Note: the PDK is modified. The flow below ran on IHP SG13G2 with a modified .lib file, in which the cells' delays, pin capacitances and power were randomly rescaled. The results are therefore not those of the original IHP SG13G2. The other PDK files (.lef, .gds, wire RC) are unchanged.

**src/rtl/gen_gamma_pkg.sv**
```systemverilog
// Shared types and helpers for the generalized-gamma (Exp-Golomb order k) encoder/decoder pair.
package gen_gamma_pkg;

  typedef enum logic [1:0] {
    IDLE   = 2'd0,
    PREFIX = 2'd1,
    BODY   = 2'd2
  } state_t;

  // Longest codeword is 2*SIZE+1 bits; the length register must hold that value.
  function automatic int code_len_w(input int size);
    return $clog2(2 * size + 2);
  endfunction

  // Bit index into the SIZE+1-bit offset value v.
  function automatic int idx_w(input int size);
    return $clog2(size + 1);
  endfunction

  function automatic int unsigned sat_k(input int unsigned k, input int unsigned size);
    return (k > size - 1) ? size - 1 : k;
  endfunction

endpackage

```
**src/rtl/gen_gamma_msb_index.sv**
```systemverilog
// Combinational priority encoder: index of the highest set bit (0 when value is zero).
module gen_gamma_msb_index #(
  parameter int W  = 9,
  parameter int IW = $clog2(W)
) (
  input  logic [W-1:0]  value,
  output logic [IW-1:0] index
);

  always_comb begin
    index = '0;
    for (int i = 0; i < W; i++) begin
      if (value[i]) index = IW'(i);
    end
  end

endmodule

```
**src/rtl/gen_gamma_encoder.sv**
```systemverilog
// Serial Exp-Golomb order-k encoder, MSB-first, one bit per transfer.
// Optional: define GEN_GAMMA_ENC_LEN_EN to add the code_len output.
module gen_gamma_encoder
  import gen_gamma_pkg::*;
#(
  parameter int SIZE = 8,
  parameter int K_W  = $clog2(SIZE)
) (
  input  logic            clk,
  input  logic            rst,
  input  logic            in_valid,
  output logic            in_ready,
  input  logic [SIZE-1:0] in_data,
  input  logic [K_W-1:0]  in_k,
  output logic            bit_valid,
  input  logic            bit_ready,
  output logic            bit_out,
  output logic            bit_last
`ifdef GEN_GAMMA_ENC_LEN_EN
  ,
  output logic [code_len_w(SIZE)-1:0] code_len
`endif
);

  localparam int VW = SIZE + 1;
  localparam int IW = idx_w(SIZE);
  localparam int CW = code_len_w(SIZE);

  // Handshakes: a word is taken on in_valid && in_ready, a bit is taken on
  // bit_valid && bit_ready; while bit_ready is low every output and counter holds.

  state_t          state, state_nxt;
  logic [VW-1:0]   v_q, v_in;
  logic [IW-1:0]   idx_q, zcnt_q;
  logic [IW-1:0]   msb, k_eff, zeros_in;
  logic [CW-1:0]   total_in;
  logic            accept, xfer;

  assign k_eff    = IW'(sat_k(32'(in_k), 32'(SIZE)));
  assign v_in     = {1'b0, in_data} + (VW'(1) << k_eff);

  gen_gamma_msb_index #(
    .W  (VW),
    .IW (IW)
  ) u_msb (
    .value (v_in),
    .index (msb)
  );

  // v >= 2^k_eff, so msb >= k_eff and the prefix length is never negative.
  assign zeros_in = msb - k_eff;
  assign total_in = (CW'(msb) << 1) + CW'(1) - CW'(k_eff);

  assign in_ready  = (state == IDLE);
  assign accept    = in_valid && in_ready;
  assign bit_valid = (state != IDLE);
  assign xfer      = bit_valid && bit_ready;
  assign bit_out   = (state == BODY) && v_q[idx_q];
  assign bit_last  = (state == BODY) && (idx_q == '0);

  always_comb begin
    state_nxt = state;
    case (state)
      IDLE:    if (accept) state_nxt = (zeros_in == '0) ? BODY : PREFIX;
      PREFIX:  if (xfer && zcnt_q == IW'(1)) state_nxt = BODY;
      BODY:    if (xfer && idx_q == '0) state_nxt = IDLE;
      default: state_nxt = IDLE;
    endcase
  end

  always_ff @(posedge clk or posedge rst) begin
    if (rst) begin
      state  <= IDLE;
      v_q    <= '0;
      idx_q  <= '0;
      zcnt_q <= '0;
    end else begin
      state <= state_nxt;
      if (accept) begin
        v_q    <= v_in;
        idx_q  <= msb;
        zcnt_q <= zeros_in;
      end else if (xfer) begin
        if (state == PREFIX) zcnt_q <= zcnt_q - 1'b1;
        else if (idx_q != '0) idx_q <= idx_q - 1'b1;
      end
    end
  end

`ifdef GEN_GAMMA_ENC_LEN_EN
  always_ff @(posedge clk or posedge rst) begin
    if (rst)         code_len <= '0;
    else if (accept) code_len <= total_in;
  end
`else
  logic unused_total;
  assign unused_total = ^total_in;
`endif

endmodule

```
**config.mk**
```make
export PLATFORM = ihp-sg13g2
export DESIGN_NAME = gen_gamma_encoder
export DESIGN_NICKNAME = d
export VERILOG_FILES = /design/src/rtl/gen_gamma_pkg.sv /design/src/rtl/gen_gamma_msb_index.sv /design/src/rtl/gen_gamma_encoder.sv
export SDC_FILE = /design/constraint.sdc
export NUM_CORES = 1
export LEC_CHECK = 0
export BUFFER_PORTS_ARGS = -buffer_cell sg13g2_buf_2
export CAP_MARGIN = 30
export CELL_PAD_IN_SITES_DETAIL_PLACEMENT = 1
export CELL_PAD_IN_SITES_GLOBAL_PLACEMENT = 1
export CORE_MARGIN = 24
export CORE_UTILIZATION = 46
export DETAILED_ROUTE_END_ITERATION = 8
export LIB_FILES = /design/modified/sg13g2_stdcell_typ_1p20V_25C.lib
export PLACE_DENSITY = 0.85
export SLEW_MARGIN = 20
export SYNTH_ARGS = -nofsm -noshare
export SYNTH_HDL_FRONTEND = slang
export SYNTH_SLANG_ARGS = --single-unit
```
**constraint.sdc**
```tcl
create_clock -name clk -period 1.88 [get_ports clk]
set_input_delay 0.188 -clock clk [delete_from_list [all_inputs] [get_ports clk]]
set_output_delay 0.188 -clock clk [all_outputs]
set_load 0.01 [all_outputs]
```
**ihp-sg13g2_excerpts/config.mk**
```make
# Some lines of ihp-sg13g2/config.mk
# The design's config.mk overrides what is set with ?=.
export DONT_USE_CELLS += \
sg13g2_lgcp_1 \
sg13g2_sighold \
sg13g2_slgcp_1 \
sg13g2_dfrbp_2
export CORE_MARGIN ?= 17.5
export PLACE_DENSITY ?= 0.65
export MIN_ROUTING_LAYER    ?= Metal2
export MAX_ROUTING_LAYER    ?= Metal5
```
**ihp-sg13g2_excerpts/tech.lef**
```lef
# Some lines of ihp-sg13g2/lef/sg13g2_tech.lef
LAYER Metal2
  TYPE ROUTING ;
  DIRECTION VERTICAL ;
  PITCH 0.48 ;
  WIDTH 0.20 ;
END Metal2
LAYER Metal3
  TYPE ROUTING ;
  DIRECTION HORIZONTAL ;
  PITCH 0.42 ;
  WIDTH 0.20 ;
END Metal3
LAYER Metal4
  TYPE ROUTING ;
  DIRECTION VERTICAL ;
  PITCH 0.48 ;
  WIDTH 0.20 ;
END Metal4
LAYER Metal5
  TYPE ROUTING ;
  DIRECTION HORIZONTAL ;
  PITCH 0.42 ;
  WIDTH 0.20 ;
END Metal5
# Some lines of ihp-sg13g2/lef/sg13g2_stdcell.lef
SITE CoreSite
  CLASS CORE ;
  SIZE 0.48 BY 3.78 ;
END CoreSite
```
**ihp-sg13g2_excerpts/setRC.tcl**
```tcl
# Some lines of ihp-sg13g2/setRC.tcl
# Resistance in kohm and capacitance in pF, per um of wire. Final timing uses extracted values instead.
set_layer_rc -layer Metal2 -resistance 2.53519E-03 -capacitance 1.69121E-04
set_layer_rc -layer Metal3 -resistance 1.54329E-03 -capacitance 1.82832E-04
set_layer_rc -layer Metal4 -resistance 6.31424E-04 -capacitance 1.66454E-04
set_layer_rc -layer Metal5 -resistance 6.84051E-04 -capacitance 8.57431E-05
set_wire_rc -signal -resistance 2.07259E-03 -capacitance 1.73072E-04
set_wire_rc -clock -resistance 2.48603E-03 -capacitance 1.44812E-04
```
**ihp-sg13g2_excerpts/modified/cells.lib**
```liberty
/* modified .lib (not the original values) */
/* An excerpt, not the whole library; the values are the modified ones that the flow read. Cells:
   for some kinds of gate, the type with the most instances after synthesis of run 1. Some cells of
   the worst setup path after layout of run 1 are included. Some of that path's arcs have their
   delay table, with only the index points near the path's slews and loads. Of an arc's conditions,
   only those that set its delay on the path are kept. The other tables are samples, cut to their
   first index points. Everything else is left out. */
/* /design/modified/sg13g2_stdcell_typ_1p20V_25C.lib (modified) */
library (sg13g2_stdcell_typ_1p20V_25C) {
  delay_model : table_lookup;
  capacitive_load_unit (1,pf);
  leakage_power_unit : "1pW";
  time_unit : "1ns";
  voltage_unit : "1V";
  nom_voltage : 1.2;
  power_lut_template (POWER_7x7ds1) {
    variable_1 : input_transition_time;
    variable_2 : total_output_net_capacitance;
  }
  lu_table_template (TIMING_DELAY_7x7ds1) {
    variable_1 : input_net_transition;
    variable_2 : total_output_net_capacitance;
  }
  power_lut_template (passive_POWER_7x1ds1) {
    variable_1 : input_transition_time;
  }
  cell (sg13g2_a21oi_1) {
    area : 9.072;
    cell_leakage_power : 178.584;
    pin (Y) {
      direction : "output";
      function : "!((A1*A2)+B1)";
    }
    pin (A1) {
      direction : "input";
      capacitance : 0.00220016;
    }
    pin (A2) {
      direction : "input";
      capacitance : 0.00222613;
    }
    pin (B1) {
      direction : "input";
      capacitance : 0.00210115;
    }
  }
  cell (sg13g2_a221oi_1) {
    area : 14.5152;
    pin (Y) {
      direction : "output";
      function : "!((A1*A2)+(B1*B2)+C1)";
      timing () {
        related_pin : "A1";
        timing_sense : negative_unate;
        timing_type : combinational;
        when : "(A2 * B1 * !B2 * !C1)";
        cell_rise (TIMING_DELAY_7x7ds1) {
          index_1 ("0.0186, 0.0966");
          index_2 ("0.001, 0.0234");
          values ( \
            "0.085432, 0.24588", \
            "0.10811, 0.27024" \
          );
        }
      }
      timing () {
        related_pin : "A2";
        timing_sense : negative_unate;
        timing_type : combinational;
        when : "(A1 * B1 * !B2 * !C1)";
        cell_rise (TIMING_DELAY_7x7ds1) {
          index_1 ("0.0186, 0.0966, 0.174");
          index_2 ("0.001, 0.0234");
          values ( \
            "0.0948968, 0.254623", \
            "0.11911, 0.279842", \
            "0.13556, 0.298578" \
          );
        }
      }
      timing () {
        related_pin : "A2";
        timing_sense : negative_unate;
        timing_type : combinational;
        when : "(A1 * !B1 * !B2 * !C1)";
        cell_fall (TIMING_DELAY_7x7ds1) {
          index_1 ("0.0186, 0.0966, 0.174");
          index_2 ("0.001, 0.0234, 0.039");
          values ( \
            "0.0441621, 0.124252, 0.176675", \
            "0.0707147, 0.154129, 0.206752", \
            "0.0896592, 0.18086, 0.235026" \
          );
        }
      }
    }
    pin (A1) {
      direction : "input";
      capacitance : 0.00216558;
    }
    pin (A2) {
      direction : "input";
      capacitance : 0.0021918;
    }
    pin (B1) {
      direction : "input";
      capacitance : 0.00213491;
    }
    pin (B2) {
      direction : "input";
      capacitance : 0.00220503;
    }
    pin (C1) {
      direction : "input";
      capacitance : 0.00208481;
    }
  }
  cell (sg13g2_and2_1) {
    area : 9.072;
    cell_leakage_power : 333.016;
    pin (X) {
      direction : "output";
      function : "(A*B)";
      timing () {
        related_pin : "A";
        timing_sense : positive_unate;
        timing_type : combinational;
        cell_rise (TIMING_DELAY_7x7ds1) {
          index_1 ("0.0186, 0.0966, 0.174");
          index_2 ("0.001, 0.0234, 0.039");
          values ( \
            "0.0716013, 0.145889, 0.193088", \
            "0.106366, 0.181705, 0.228822", \
            "0.12918, 0.205411, 0.252772" \
          );
        }
      }
    }
    pin (A) {
      direction : "input";
      capacitance : 0.00236458;
    }
    pin (B) {
      direction : "input";
      capacitance : 0.00235859;
    }
  }
  cell (sg13g2_buf_1) {
    area : 7.2576;
    cell_leakage_power : 304.475;
    pin (X) {
      direction : "output";
      function : "A";
    }
    pin (A) {
      direction : "input";
      capacitance : 0.00221812;
    }
  }
  cell (sg13g2_buf_2) {
    area : 9.072;
    pin (X) {
      direction : "output";
      function : "A";
      timing () {
        related_pin : "A";
        timing_sense : positive_unate;
        timing_type : combinational;
        cell_fall (TIMING_DELAY_7x7ds1) {
          index_1 ("0.0186, 0.0966");
          index_2 ("0.001, 0.0468");
          values ( \
            "0.0518905, 0.104183", \
            "0.0827294, 0.136127" \
          );
        }
      }
    }
    pin (A) {
      direction : "input";
      capacitance : 0.00256687;
    }
  }
  cell (sg13g2_dfrbpq_1) {
    area : 48.9888;
    cell_leakage_power : 1240.55;
    pin (Q) {
      direction : "output";
      function : "IQ";
      timing () {
        related_pin : "CLK";
        timing_sense : non_unate;
        timing_type : rising_edge;
        cell_rise (TIMING_DELAY_7x7ds1) {
          index_1 ("0.0186, 0.0966");
          index_2 ("0.001, 0.0234, 0.039");
          values ( \
            "0.184448, 0.261436, 0.312549", \
            "0.228782, 0.306448, 0.357698" \
          );
        }
      }
    }
    pin (CLK) {
      direction : "input";
      capacitance : 0.00221574;
      internal_power () {
        rise_power (passive_POWER_7x1ds1) {
          index_1 ("0.0186, 0.0966, 0.174");
          values ( \
            "0.0128143, 0.0123662, 0.0123968" \
          );
        }
      }
    }
    pin (D) {
      direction : "input";
      capacitance : 0.0011357;
    }
    pin (RESET_B) {
      direction : "input";
      capacitance : 0.00406933;
    }
    ff (IQ,IQN) {
      clear : "RESET_B'";
      clocked_on : "CLK";
      next_state : "D";
    }
  }
  cell (sg13g2_inv_1) {
    area : 5.4432;
    cell_leakage_power : 83.7943;
    pin (Y) {
      direction : "output";
      function : "!(A)";
      timing () {
        related_pin : "A";
        timing_sense : negative_unate;
        timing_type : combinational;
        cell_rise (TIMING_DELAY_7x7ds1) {
          index_1 ("0.0186, 0.0966");
          index_2 ("0.001, 0.0234, 0.039");
          values ( \
            "0.0197421, 0.081501, 0.123012", \
            "0.0382401, 0.122284, 0.165448" \
          );
        }
      }
    }
    pin (A) {
      direction : "input";
      capacitance : 0.00289612;
    }
  }
  cell (sg13g2_mux2_1) {
    area : 18.144;
    cell_leakage_power : 448.337;
    pin (X) {
      direction : "output";
      function : "(!S*A0)+(S*A1)";
      timing () {
        related_pin : "A0";
        timing_sense : positive_unate;
        timing_type : combinational;
        cell_rise (TIMING_DELAY_7x7ds1) {
          index_1 ("0.0186, 0.0966");
          index_2 ("0.001, 0.0234, 0.039");
          values ( \
            "0.104979, 0.198819, 0.257803", \
            "0.152169, 0.246451, 0.305563" \
          );
        }
      }
    }
    pin (A0) {
      direction : "input";
      capacitance : 0.002002;
    }
    pin (A1) {
      direction : "input";
      capacitance : 0.00207692;
    }
    pin (S) {
      direction : "input";
      capacitance : 0.00363622;
    }
  }
  cell (sg13g2_nand2_1) {
    area : 7.2576;
    cell_leakage_power : 108.869;
    pin (Y) {
      direction : "output";
      function : "!(A*B)";
      timing () {
        related_pin : "A";
        timing_sense : negative_unate;
        timing_type : combinational;
        cell_rise (TIMING_DELAY_7x7ds1) {
          index_1 ("0.0186, 0.0966, 0.174");
          index_2 ("0.001, 0.0234, 0.039");
          values ( \
            "0.0247626, 0.0946777, 0.141805", \
            "0.0476391, 0.141169, 0.189977", \
            "0.0590554, 0.178006, 0.232643" \
          );
        }
      }
    }
    pin (A) {
      direction : "input";
      capacitance : 0.00256848;
    }
    pin (B) {
      direction : "input";
      capacitance : 0.00265053;
    }
  }
  cell (sg13g2_nor2_1) {
    area : 7.2576;
    cell_leakage_power : 149.262;
    pin (Y) {
      direction : "output";
      function : "!(A+B)";
      timing () {
        related_pin : "A";
        timing_sense : negative_unate;
        timing_type : combinational;
        cell_rise (TIMING_DELAY_7x7ds1) {
          index_1 ("0.0186, 0.0966, 0.174");
          index_2 ("0.001, 0.0234");
          values ( \
            "0.0444648, 0.183292", \
            "0.0695472, 0.216282", \
            "0.0831761, 0.245068" \
          );
        }
      }
    }
    pin (A) {
      direction : "input";
      capacitance : 0.00279743;
    }
    pin (B) {
      direction : "input";
      capacitance : 0.00268554;
    }
  }
  cell (sg13g2_o21ai_1) {
    area : 9.072;
    cell_leakage_power : 234.284;
    pin (Y) {
      direction : "output";
      function : "!((A1+A2)*B1)";
      timing () {
        related_pin : "A1";
        timing_sense : negative_unate;
        timing_type : combinational;
        cell_rise (TIMING_DELAY_7x7ds1) {
          index_1 ("0.0186, 0.0966, 0.174");
          index_2 ("0.001, 0.0234");
          values ( \
            "0.0581521, 0.194555", \
            "0.082953, 0.222748", \
            "0.0990791, 0.246876" \
          );
        }
      }
      internal_power () {
        related_pin : "B1";
        rise_power (POWER_7x7ds1) {
          index_1 ("0.0186, 0.0966");
          index_2 ("0.001, 0.0234, 0.039");
          values ( \
            "0.00184697, 0.00240706, 0.00239875", \
            "0.00167971, 0.00214965, 0.00219215" \
          );
        }
      }
    }
    pin (A1) {
      direction : "input";
      capacitance : 0.00246123;
    }
    pin (A2) {
      direction : "input";
      capacitance : 0.00243864;
    }
    pin (B1) {
      direction : "input";
      capacitance : 0.00234303;
    }
  }
  cell (sg13g2_or4_1) {
    area : 14.5152;
    cell_leakage_power : 160.101;
    pin (X) {
      direction : "output";
      function : "(A+B+C+D)";
      timing () {
        related_pin : "C";
        timing_sense : positive_unate;
        timing_type : combinational;
        cell_fall (TIMING_DELAY_7x7ds1) {
          index_1 ("0.0186, 0.0966");
          index_2 ("0.001, 0.0234");
          values ( \
            "0.251019, 0.381844", \
            "0.289716, 0.421506" \
          );
        }
      }
    }
    pin (A) {
      direction : "input";
      capacitance : 0.00219967;
    }
    pin (B) {
      direction : "input";
      capacitance : 0.00212258;
    }
    pin (C) {
      direction : "input";
      capacitance : 0.00209473;
    }
    pin (D) {
      direction : "input";
      capacitance : 0.00202495;
    }
  }
  cell (sg13g2_xnor2_1) {
    area : 14.5152;
    cell_leakage_power : 311.627;
    pin (Y) {
      direction : "output";
      function : "!(A^B)";
      internal_power () {
        related_pin : "B";
        rise_power (POWER_7x7ds1) {
          index_1 ("0.0186, 0.0966");
          index_2 ("0.001, 0.0234");
          values ( \
            "0.00898877, 0.00895141", \
            "0.00860774, 0.00878589" \
          );
        }
      }
    }
    pin (A) {
      direction : "input";
      capacitance : 0.0053407;
    }
    pin (B) {
      direction : "input";
      capacitance : 0.00483389;
    }
  }
  cell (sg13g2_xor2_1) {
    area : 14.5152;
    pin (X) {
      direction : "output";
      function : "(A^B)";
      timing () {
        related_pin : "B";
        timing_sense : positive_unate;
        timing_type : combinational;
        when : "!A";
        cell_fall (TIMING_DELAY_7x7ds1) {
          index_1 ("0.0966, 0.174");
          index_2 ("0.001, 0.0234");
          values ( \
            "0.114422, 0.178025", \
            "0.136102, 0.201305" \
          );
        }
      }
    }
    pin (A) {
      direction : "input";
      capacitance : 0.00545801;
    }
    pin (B) {
      direction : "input";
      capacitance : 0.00487883;
    }
  }
}
```
(results with the modified .lib)
* Use of the excerpt's cells after synthesis of run 1 *
instances and area
  cell                           count  area of all instances (um^2)
  o21ai_1                        27     244.9
  dfrbpq_1                       19     930.8
  a21oi_1                        18     163.3
  nand2_1                        17     123.4
  nor2_1                         17     123.4
  inv_1                          14     76.2
  xnor2_1                        12     174.2
  a221oi_1                       9      130.6
  and2_1                         7      63.5
  mux2_1                         5      90.7
  buf_1                          5      36.3
  xor2_1                         3      43.5
  or4_1                          1      14.5
  buf_2                          1      9.1
  types not in the excerpt (16)  48     562.4
  total                          203    2,786.8

* Cell delays on the worst setup path of the routed design of run 1 *
Loads are pin plus wire capacitance. Wire resistance can move a delay away from a plain table lookup.

start of the path
  kind = input -> register
  input arrival = 0.1880 ns

arcs
  cell      arc    transitions  wire delay to the input (ns)  input slew (ns)  fanout  output load (pF)  arc delay (ns)
  buf_2     A->X   fall->fall   0.0001                        0.0001           6       0.0208            0.0669
  o21ai_1   A1->Y  fall->rise   0.0002                        0.0366           3       0.0115            0.1280
  a221oi_1  A2->Y  rise->fall   0.0001                        0.1256           2       0.0089            0.1084
  buf_1     A->X   fall->fall   0.0001                        0.0835           6       0.0206            0.1097
  or4_1     C->X   fall->fall   0.0002                        0.0617           1       0.0034            0.2863
  a221oi_1  A1->Y  fall->rise   0.0000                        0.0644           1       0.0032            0.1149
  o21ai_1   A2->Y  rise->fall   0.0000                        0.0882           5       0.0213            0.1349
  xnor2_1   B->Y   fall->fall   0.0002                        0.1212           3       0.0142            0.1692
  xor2_1    B->X   fall->fall   0.0001                        0.1153           1       0.0046            0.1300
  a221oi_1  A2->Y  fall->rise   0.0000                        0.0743           1       0.0051            0.1416

at the end point
  arrival time = 1.5791 ns
  required time = 1.8720 ns
  path slack = 0.2929 ns

(results with the modified .lib)
==> results by group, run 1 <==
Floorplanning
  • Chip height: 126 um
  • N_taps: 0
  • Num rows: 19
  • I/O pin count: 19
  • Starting Density: 49.9%
  • Core Region: 5580 sq um
  • Die footprint: 15800 sq um
  • Die Width: 126 um

GRT
  • First-pass GRT wire length: 9870 um
  • GRT Overall Usage: under 10%
  • Largest net degree at the start of global routing: 9
  • GR Layer Usage Metal2: 13.7%
  • Metal4 Track Usage GR: 0.118%
  • Layer with the highest usage: Metal2
  • Initial antenna violation count: 0
  • Number of global-route vias before repair: about 1700
  • Metal3 Resource Use GR: 8.68%
  • Total congestion overflow: 0

Yosys
  • Top cells by instance count after synthesis: o21ai_1, dfrbpq_1, a21oi_1
  • Top_reg_cell synth: dfrbpq_1
  • Synth top area share: 33.4%
  • FF+latch count, synth: 19
  • Largest family of logic cells by synthesized area: simple AND/OR/NAND/NOR gates
  • Compound-gate portion of the synthesized area: 21.9%
  • Post-synthesis average cell area: 13.7 sq um
  • Multiplexer share of the synthesized area: 5.99%
  • Total nets after synthesis: 218
  • Distinct cell type count after synthesis: 30
  • Cells after Synth: 203
  • Synth Warn #: 1
  • Synth area leader: dfrbpq_1
  • Most common cell in the synthesized netlist: o21ai_1
  • Sequential area share after synthesis: 33.4%
  • Simple-gate area share of the yosys netlist: 25.7%
  • XOR/XNOR share of the synthesized area: 7.81%
  • Synthesized area: 2790 sq um
  • Dominant cells by area after synthesis: dfrbpq_1, o21ai_1, xnor2_1

STA
  • Tightest Pin Transition: 384 ps
  • Max-slew headroom: between 80% and 90%
  • Unrepaired setup endpoints after global routing: false
  • Max-fanout violation count: 0
  • Final setup viols: 0
  • Fmax: 630 MHz
  • Final setup margin: 293 ps
  • Fin. Hold Viols: 0
  • Slew Limit Fails: 0
  • Setup Skew: 3.10 ps
  • Final period demand of the worst path: 1590 ps
  • Total negative slack: 0 ps
  • Final worst path period share: 84.4%

Clock network
  • Worst skew pair latency: 160 ps
  • Hold-fix buffer count after cts: 0
  • # resized after CTS: 0
  • CTS Root Cell: buf_4
  • Clock Pin Slew Worst Setup and Hold Paths: approximately 30 ps
  • CTS Buffer Depth: 2
  • CTS tree: done
  • H-tree levels: 2
  • Post-CTS Setup Bufs: 0
  • Clock net sink count: 19
  • CTS buffer count: 5

Setup path
  • Worst R2R End: zcnt_q[3]
  • Critical Path End: zcnt_q[1]
  • CP startpoint: in_k[1]
  • Worst setup EP type: flip-flop
  • Arrival time worst endpoint: 1580 ps
  • Setup Crit Path Kind: primary input to flip-flop
  • R2R setup slack: 560 ps
  • Crit path largest cell delay: roughly 290 ps
  • Worst-path cell chain: buf_2, o21ai_1, a221oi_1, buf_1, or4_1, a221oi_1, o21ai_1, xnor2_1, xor2_1, a221oi_1
  • FF-to-FF path depth: 6
  • Crit path top cell by count: a221oi_1
  • CP Launch Type: primary input
  • R2R Path Start: state[0]
  • CP max FO: 6
  • Req. time, crit path: 1870 ps
  • Slowest stage cell on the critical path: or4_1

Placed design
  • PortBufs: 18
  • RePlAce Congestion: about 0.5
  • Setup WS pre-CTS: 166 ps
  • Hpwl dp: 4980 um

Power
  • Total power: 1.71 mW
  • Pwr Density: 561 nW/um^2
  • Peak VDD IR: 4.08 mV
  • Static leakage: 246 nW

Final layout
  • Filler Cell Count: 434
  • Final #Nets: 248
  • Core Util, Final: 54.6%
  • Area occupied by multi-input gates: 1710 sq um
  • Antenna Cells: 0
  • Layout cell share with drive strength beyond 1: 10.8%
  • Area added between synthesis and finish: 9.37%
  • Storage cell area: 931 sq um

Drt
  • DR vias/cell: 6.84
  • Drt drc: 0
  • Iter 0 DRT Violations: 91
  • Antenna-violating nets left: 0
  • Wirelength per Cell: ~26 um
  • Routed WL: 6030 um
  • Routed vias: ~1600
  • First-pass detailed-route iteration total: 4

Status
  • Status: finished, final reports clean

Job
  • # Max-Cap Violations: 0

Hold path
  • Worst Hold Class: primary input to flip-flop
==> metrics by stage <==
step / area [sq um] / hold slack [ps] / instances
after floorplan: 2790 / 287 / 203
after global placement: 2970 / 298 / 226
after CTS: 3050 / 237 / 232
after global routing: 3050 / 255 / 232
final: 3050 / 249 / 232
after detailed placement: 2970 / 303 / 226
==> logic make-up (layout without fill, tap and decap cells) <==
family	after synthesis	in the layout
buf+inv	21	50
simple gates	81	81
xor+xnor	15	15
mux	7	7
flops	19	19
compound gates	60	60
==> per-layer routing <==
| layer | wire length [um] | vias up |
|---|---|---|
| Metal5 | 20 | - |
| Metal4 | 147 | 4 |
| Metal3 | 2680 | 39 |
| Metal2 | 3180 | 745 |
| Metal1 | - | 800 |
==> how the worst min path moves through the flow <==
stage | startpoint | endpoint | slack [ps] | cells after the start
after floorplan | v_q[7] | v_q[7] | 290 | 2
after global placement | v_q[5] | v_q[5] | 300 | 2
after detailed placement | v_q[5] | v_q[5] | 300 | 2
after CTS | in_valid | idx_q[0] | 240 | 3
after global routing | in_valid | idx_q[0] | 250 | 3
final | in_valid | idx_q[0] | 250 | 3
==> cells in the final DEF, fill, tap and decap left out, types with 2 or more instances in the layout <==
cell      instances
a21o_1            3
a21oi_1          18
a221oi_1          9
a22oi_1           3
and2_1            7
and4_1            2
buf_1            13
buf_2            18
buf_4             5
dfrbpq_1         19
inv_1            14
mux2_1            5
mux4_1            2
nand2_1          17
nand2b_1          4
nand3_1           6
nand3b_1          2
nand4_1           5
nor2_1           17
nor2b_1           8
nor3_1            6
nor4_1            2
o21ai_1          27
xnor2_1          12
xor2_1            3
==> sequential cells by signal, summed over array words and instances, names as in the netlist <==
signal and flops:
v_q 9, idx_q 4, zcnt_q 4, state 2
==> final cells by class <==
type	instances	area share, %
flip-flops and latches	19	30.5
multi-input cells	163	56.1
inverters	14	2.50
clock buffers	6	2.62
repair buffers	30	8.21
==> report_power, final <==
group,total [mW],internal (mW),switching (mW)
clock,0.191,0.106,0.0850
sequential,1.01,0.927,0.0862
combinational,0.505,0.269,0.236
total,1.71,1.30,0.407
==> critical path, delay by kind of cell <==
kind / cells / cell delay [ps]
xor+xnor: 2 / 300
compound gates: 5 / 620
simple gates: 1 / 290
buf+inv: 2 / 180
Power figures use the tool's default switching activity.
==> run 2, diff against run 1 <==
clock period = 1.5 ns   (was 1.88 ns; I/O delays follow)
(results with the modified .lib)
==> results by group, run 2 (synthesized netlist as in run 1, its figures left out) <==
Power
  • Part of the power in registers: between 50% and 60%
  • Internal power: 1.65 mW
  • Static leakage: approximately 220 nW
  • Pwr Density: 679 nW/um^2
  • Peak VDD IR: 3.78 mV
  • Clock power share: 10.7%
  • Psw: 548 uW
  • Switching part of the total power: 24.9%
  • Combinational share of power: 31.1%

Final layout
  • Most frequent cells in the layout: buf_1, o21ai_1, buf_2
  • Max FFs per register: 9
  • Final #Nets: 274
  • Area added between synthesis and finish: 16.3%
  • Filler Cell Count: roughly 440
  • Core Util, Final: 58.1%
  • Biggest registers after layout: v_q: 9 flops, idx_q: 4 flops, zcnt_q: 4 flops
  • Commonest non-fill, non-tap cell in the layout: buf_1
  • Antenna Cells: 0
  • Layout cell share with drive strength beyond 1: 10.9%
  • Largest Register: v_q

Setup path
  • Slowest stage cell on the critical path: nand4_1
  • Req. time, crit path: 1510 ps
  • CP Launch Type: primary input
  • Setup Crit Path Kind: primary input to flip-flop
  • R2R Path Start: state[1]
  • Worst-path cell chain: buf_2, inv_1, buf_1, buf_1, a221oi_1, nand2_1, and2_2, and4_1, nand2_2, xnor2_1, nand4_1, o21ai_1
  • Arrival time worst endpoint: 1390 ps
  • CP max FO: 6
  • Crit path top cell by count: buf_1
  • FF-to-FF path depth: 4
  • Crit path largest cell delay: 180 ps
  • Worst setup EP type: flip-flop
  • CP startpoint: in_k[1]

Clock network
  • CTS tree: done
  • H-tree levels: 2
  • Worst skew pair latency: 160 ps
  • Clock Pin Slew Worst Setup and Hold Paths: 30 ps
  • Hold-fix buffer count after cts: 0
  • Clock net sink count: 19
  • CTS Buffer Depth: 2
  • CTS buffer count: 5
  • CTS Root Cell: buf_4

STA
  • Fmax: between 700 and 800 MHz
  • Total negative slack: 0 ps
  • Fin. Hold Viols: 0
  • Tightest Pin Transition: 208 ps
  • Final worst path period share: ~90%
  • Setup Skew: 2.71 ps
  • Max-slew headroom: roughly 92%
  • Slew Limit Fails: 0
  • Final setup viols: 0
  • Unrepaired setup endpoints after global routing: false
  • Final period demand of the worst path: 1380 ps
  • Max-fanout violation count: 0

GRT
  • Total congestion overflow: 0
  • Number of global-route vias before repair: 1721
  • Initial antenna violation count: 0
  • GRT Overall Usage: 6.31%
  • Largest net degree at the start of global routing: 9
  • First-pass GRT wire length: 11200 um

Status
  • Status: finished, final reports clean

Drt
  • Antenna-violating nets left: 0
  • Drt drc: 0
  • DR vias/cell: roughly 6.6
  • First-pass detailed-route iteration total: 4
  • Routed vias: 1691
  • Routed WL: 6950 um
  • Wirelength per Cell: 26.9 um
  • Iter 0 DRT Violations: 127

Placed design
  • PortBufs: 18
  • RePlAce Congestion: 0.513
  • Hpwl dp: 5740 um

Floorplanning
  • Starting Density: roughly 50%
  • Num rows: 19
  • N_taps: 0
  • Core Region: 5580 sq um
  • I/O pin count: 19
  • Die Width: 126 um
  • Chip height: 126 um
  • Die footprint: approximately 16000 sq um

Hold path
  • Worst Hold Class: primary input to flip-flop
  • Hold Path Origin: in_valid
  • Hold depth: 3

Job
  • # Max-Cap Violations: 0
## run 2: final cells by class
type | instances | area, sq um | area share, %
flip-flops and latches | 19 | 931 | 28.7
repair buffers | 56 | 445 | 13.7
inverters | 14 | 76.2 | 2.35
clock buffers | 6 | 79.8 | 2.46
multi-input cells | 163 | 1710 | 52.8
## run 2: critical path, delay by kind of cell
family,cells,cell delay (ps)
simple gates,5,600
buf+inv,4,330
compound gates,2,190
xor+xnor,1,130
## run 2: layer usage
metal / GRT usage (%) / routed length, um / up-vias
Metal1: - / - / 851
Metal2: 16.8 / 3600 / 780
Metal3: 8.97 / 2910 / 60
Metal4: 0.412 / 436 / 0
Metal5: 0 / 0 / -
## run 2: final timing paths
kind	endpoint	slack, ps
hold reg to reg	v_q[0]	310
hold / removal	idx_q[0]	200
max in group asynchronous	zcnt_q[2]	930
min in group asynchronous	idx_q[2]	340
setup / recovery	state[1]	120
setup reg to reg	idx_q[2]	260
## run 2: stage by stage
| step | hold slack [ps] | cell area (sq um) | power [mW] | worst slack (ps) | std cells |
|---|---|---|---|---|---|
| after CTS | 193 | 3240 | 2.21 | 102 | 258 |
| after global routing | 209 | 3240 | 2.34 | 1.20 | 258 |
| after global placement | 301 | 3160 | 1.90 | -8.71 | 252 |
| after floorplan | 280 | 2790 | 1.71 | 104 | 203 |
| final | 202 | 3240 | 2.20 | 121 | 258 |
| after detailed placement | 306 | 3160 | 1.96 | -33.7 | 252 |
## run 2: repair_timing
action	CTS	global route
setup buffers	0	0
setup endpoints to repair	0	1
hold endpoints to repair	0	0
gates resized for setup	0	1
## run 2: power groups by stage
stage               Combinational, mW  Sequential, mW  Clock (mW)
CTS                             0.683            1.28       0.241
floorplan                       0.469            1.24           0
global placement                0.627            1.27           0
detailed placement              0.670            1.29           0
finish                          0.683            1.28       0.236
global route                    0.766            1.30       0.269
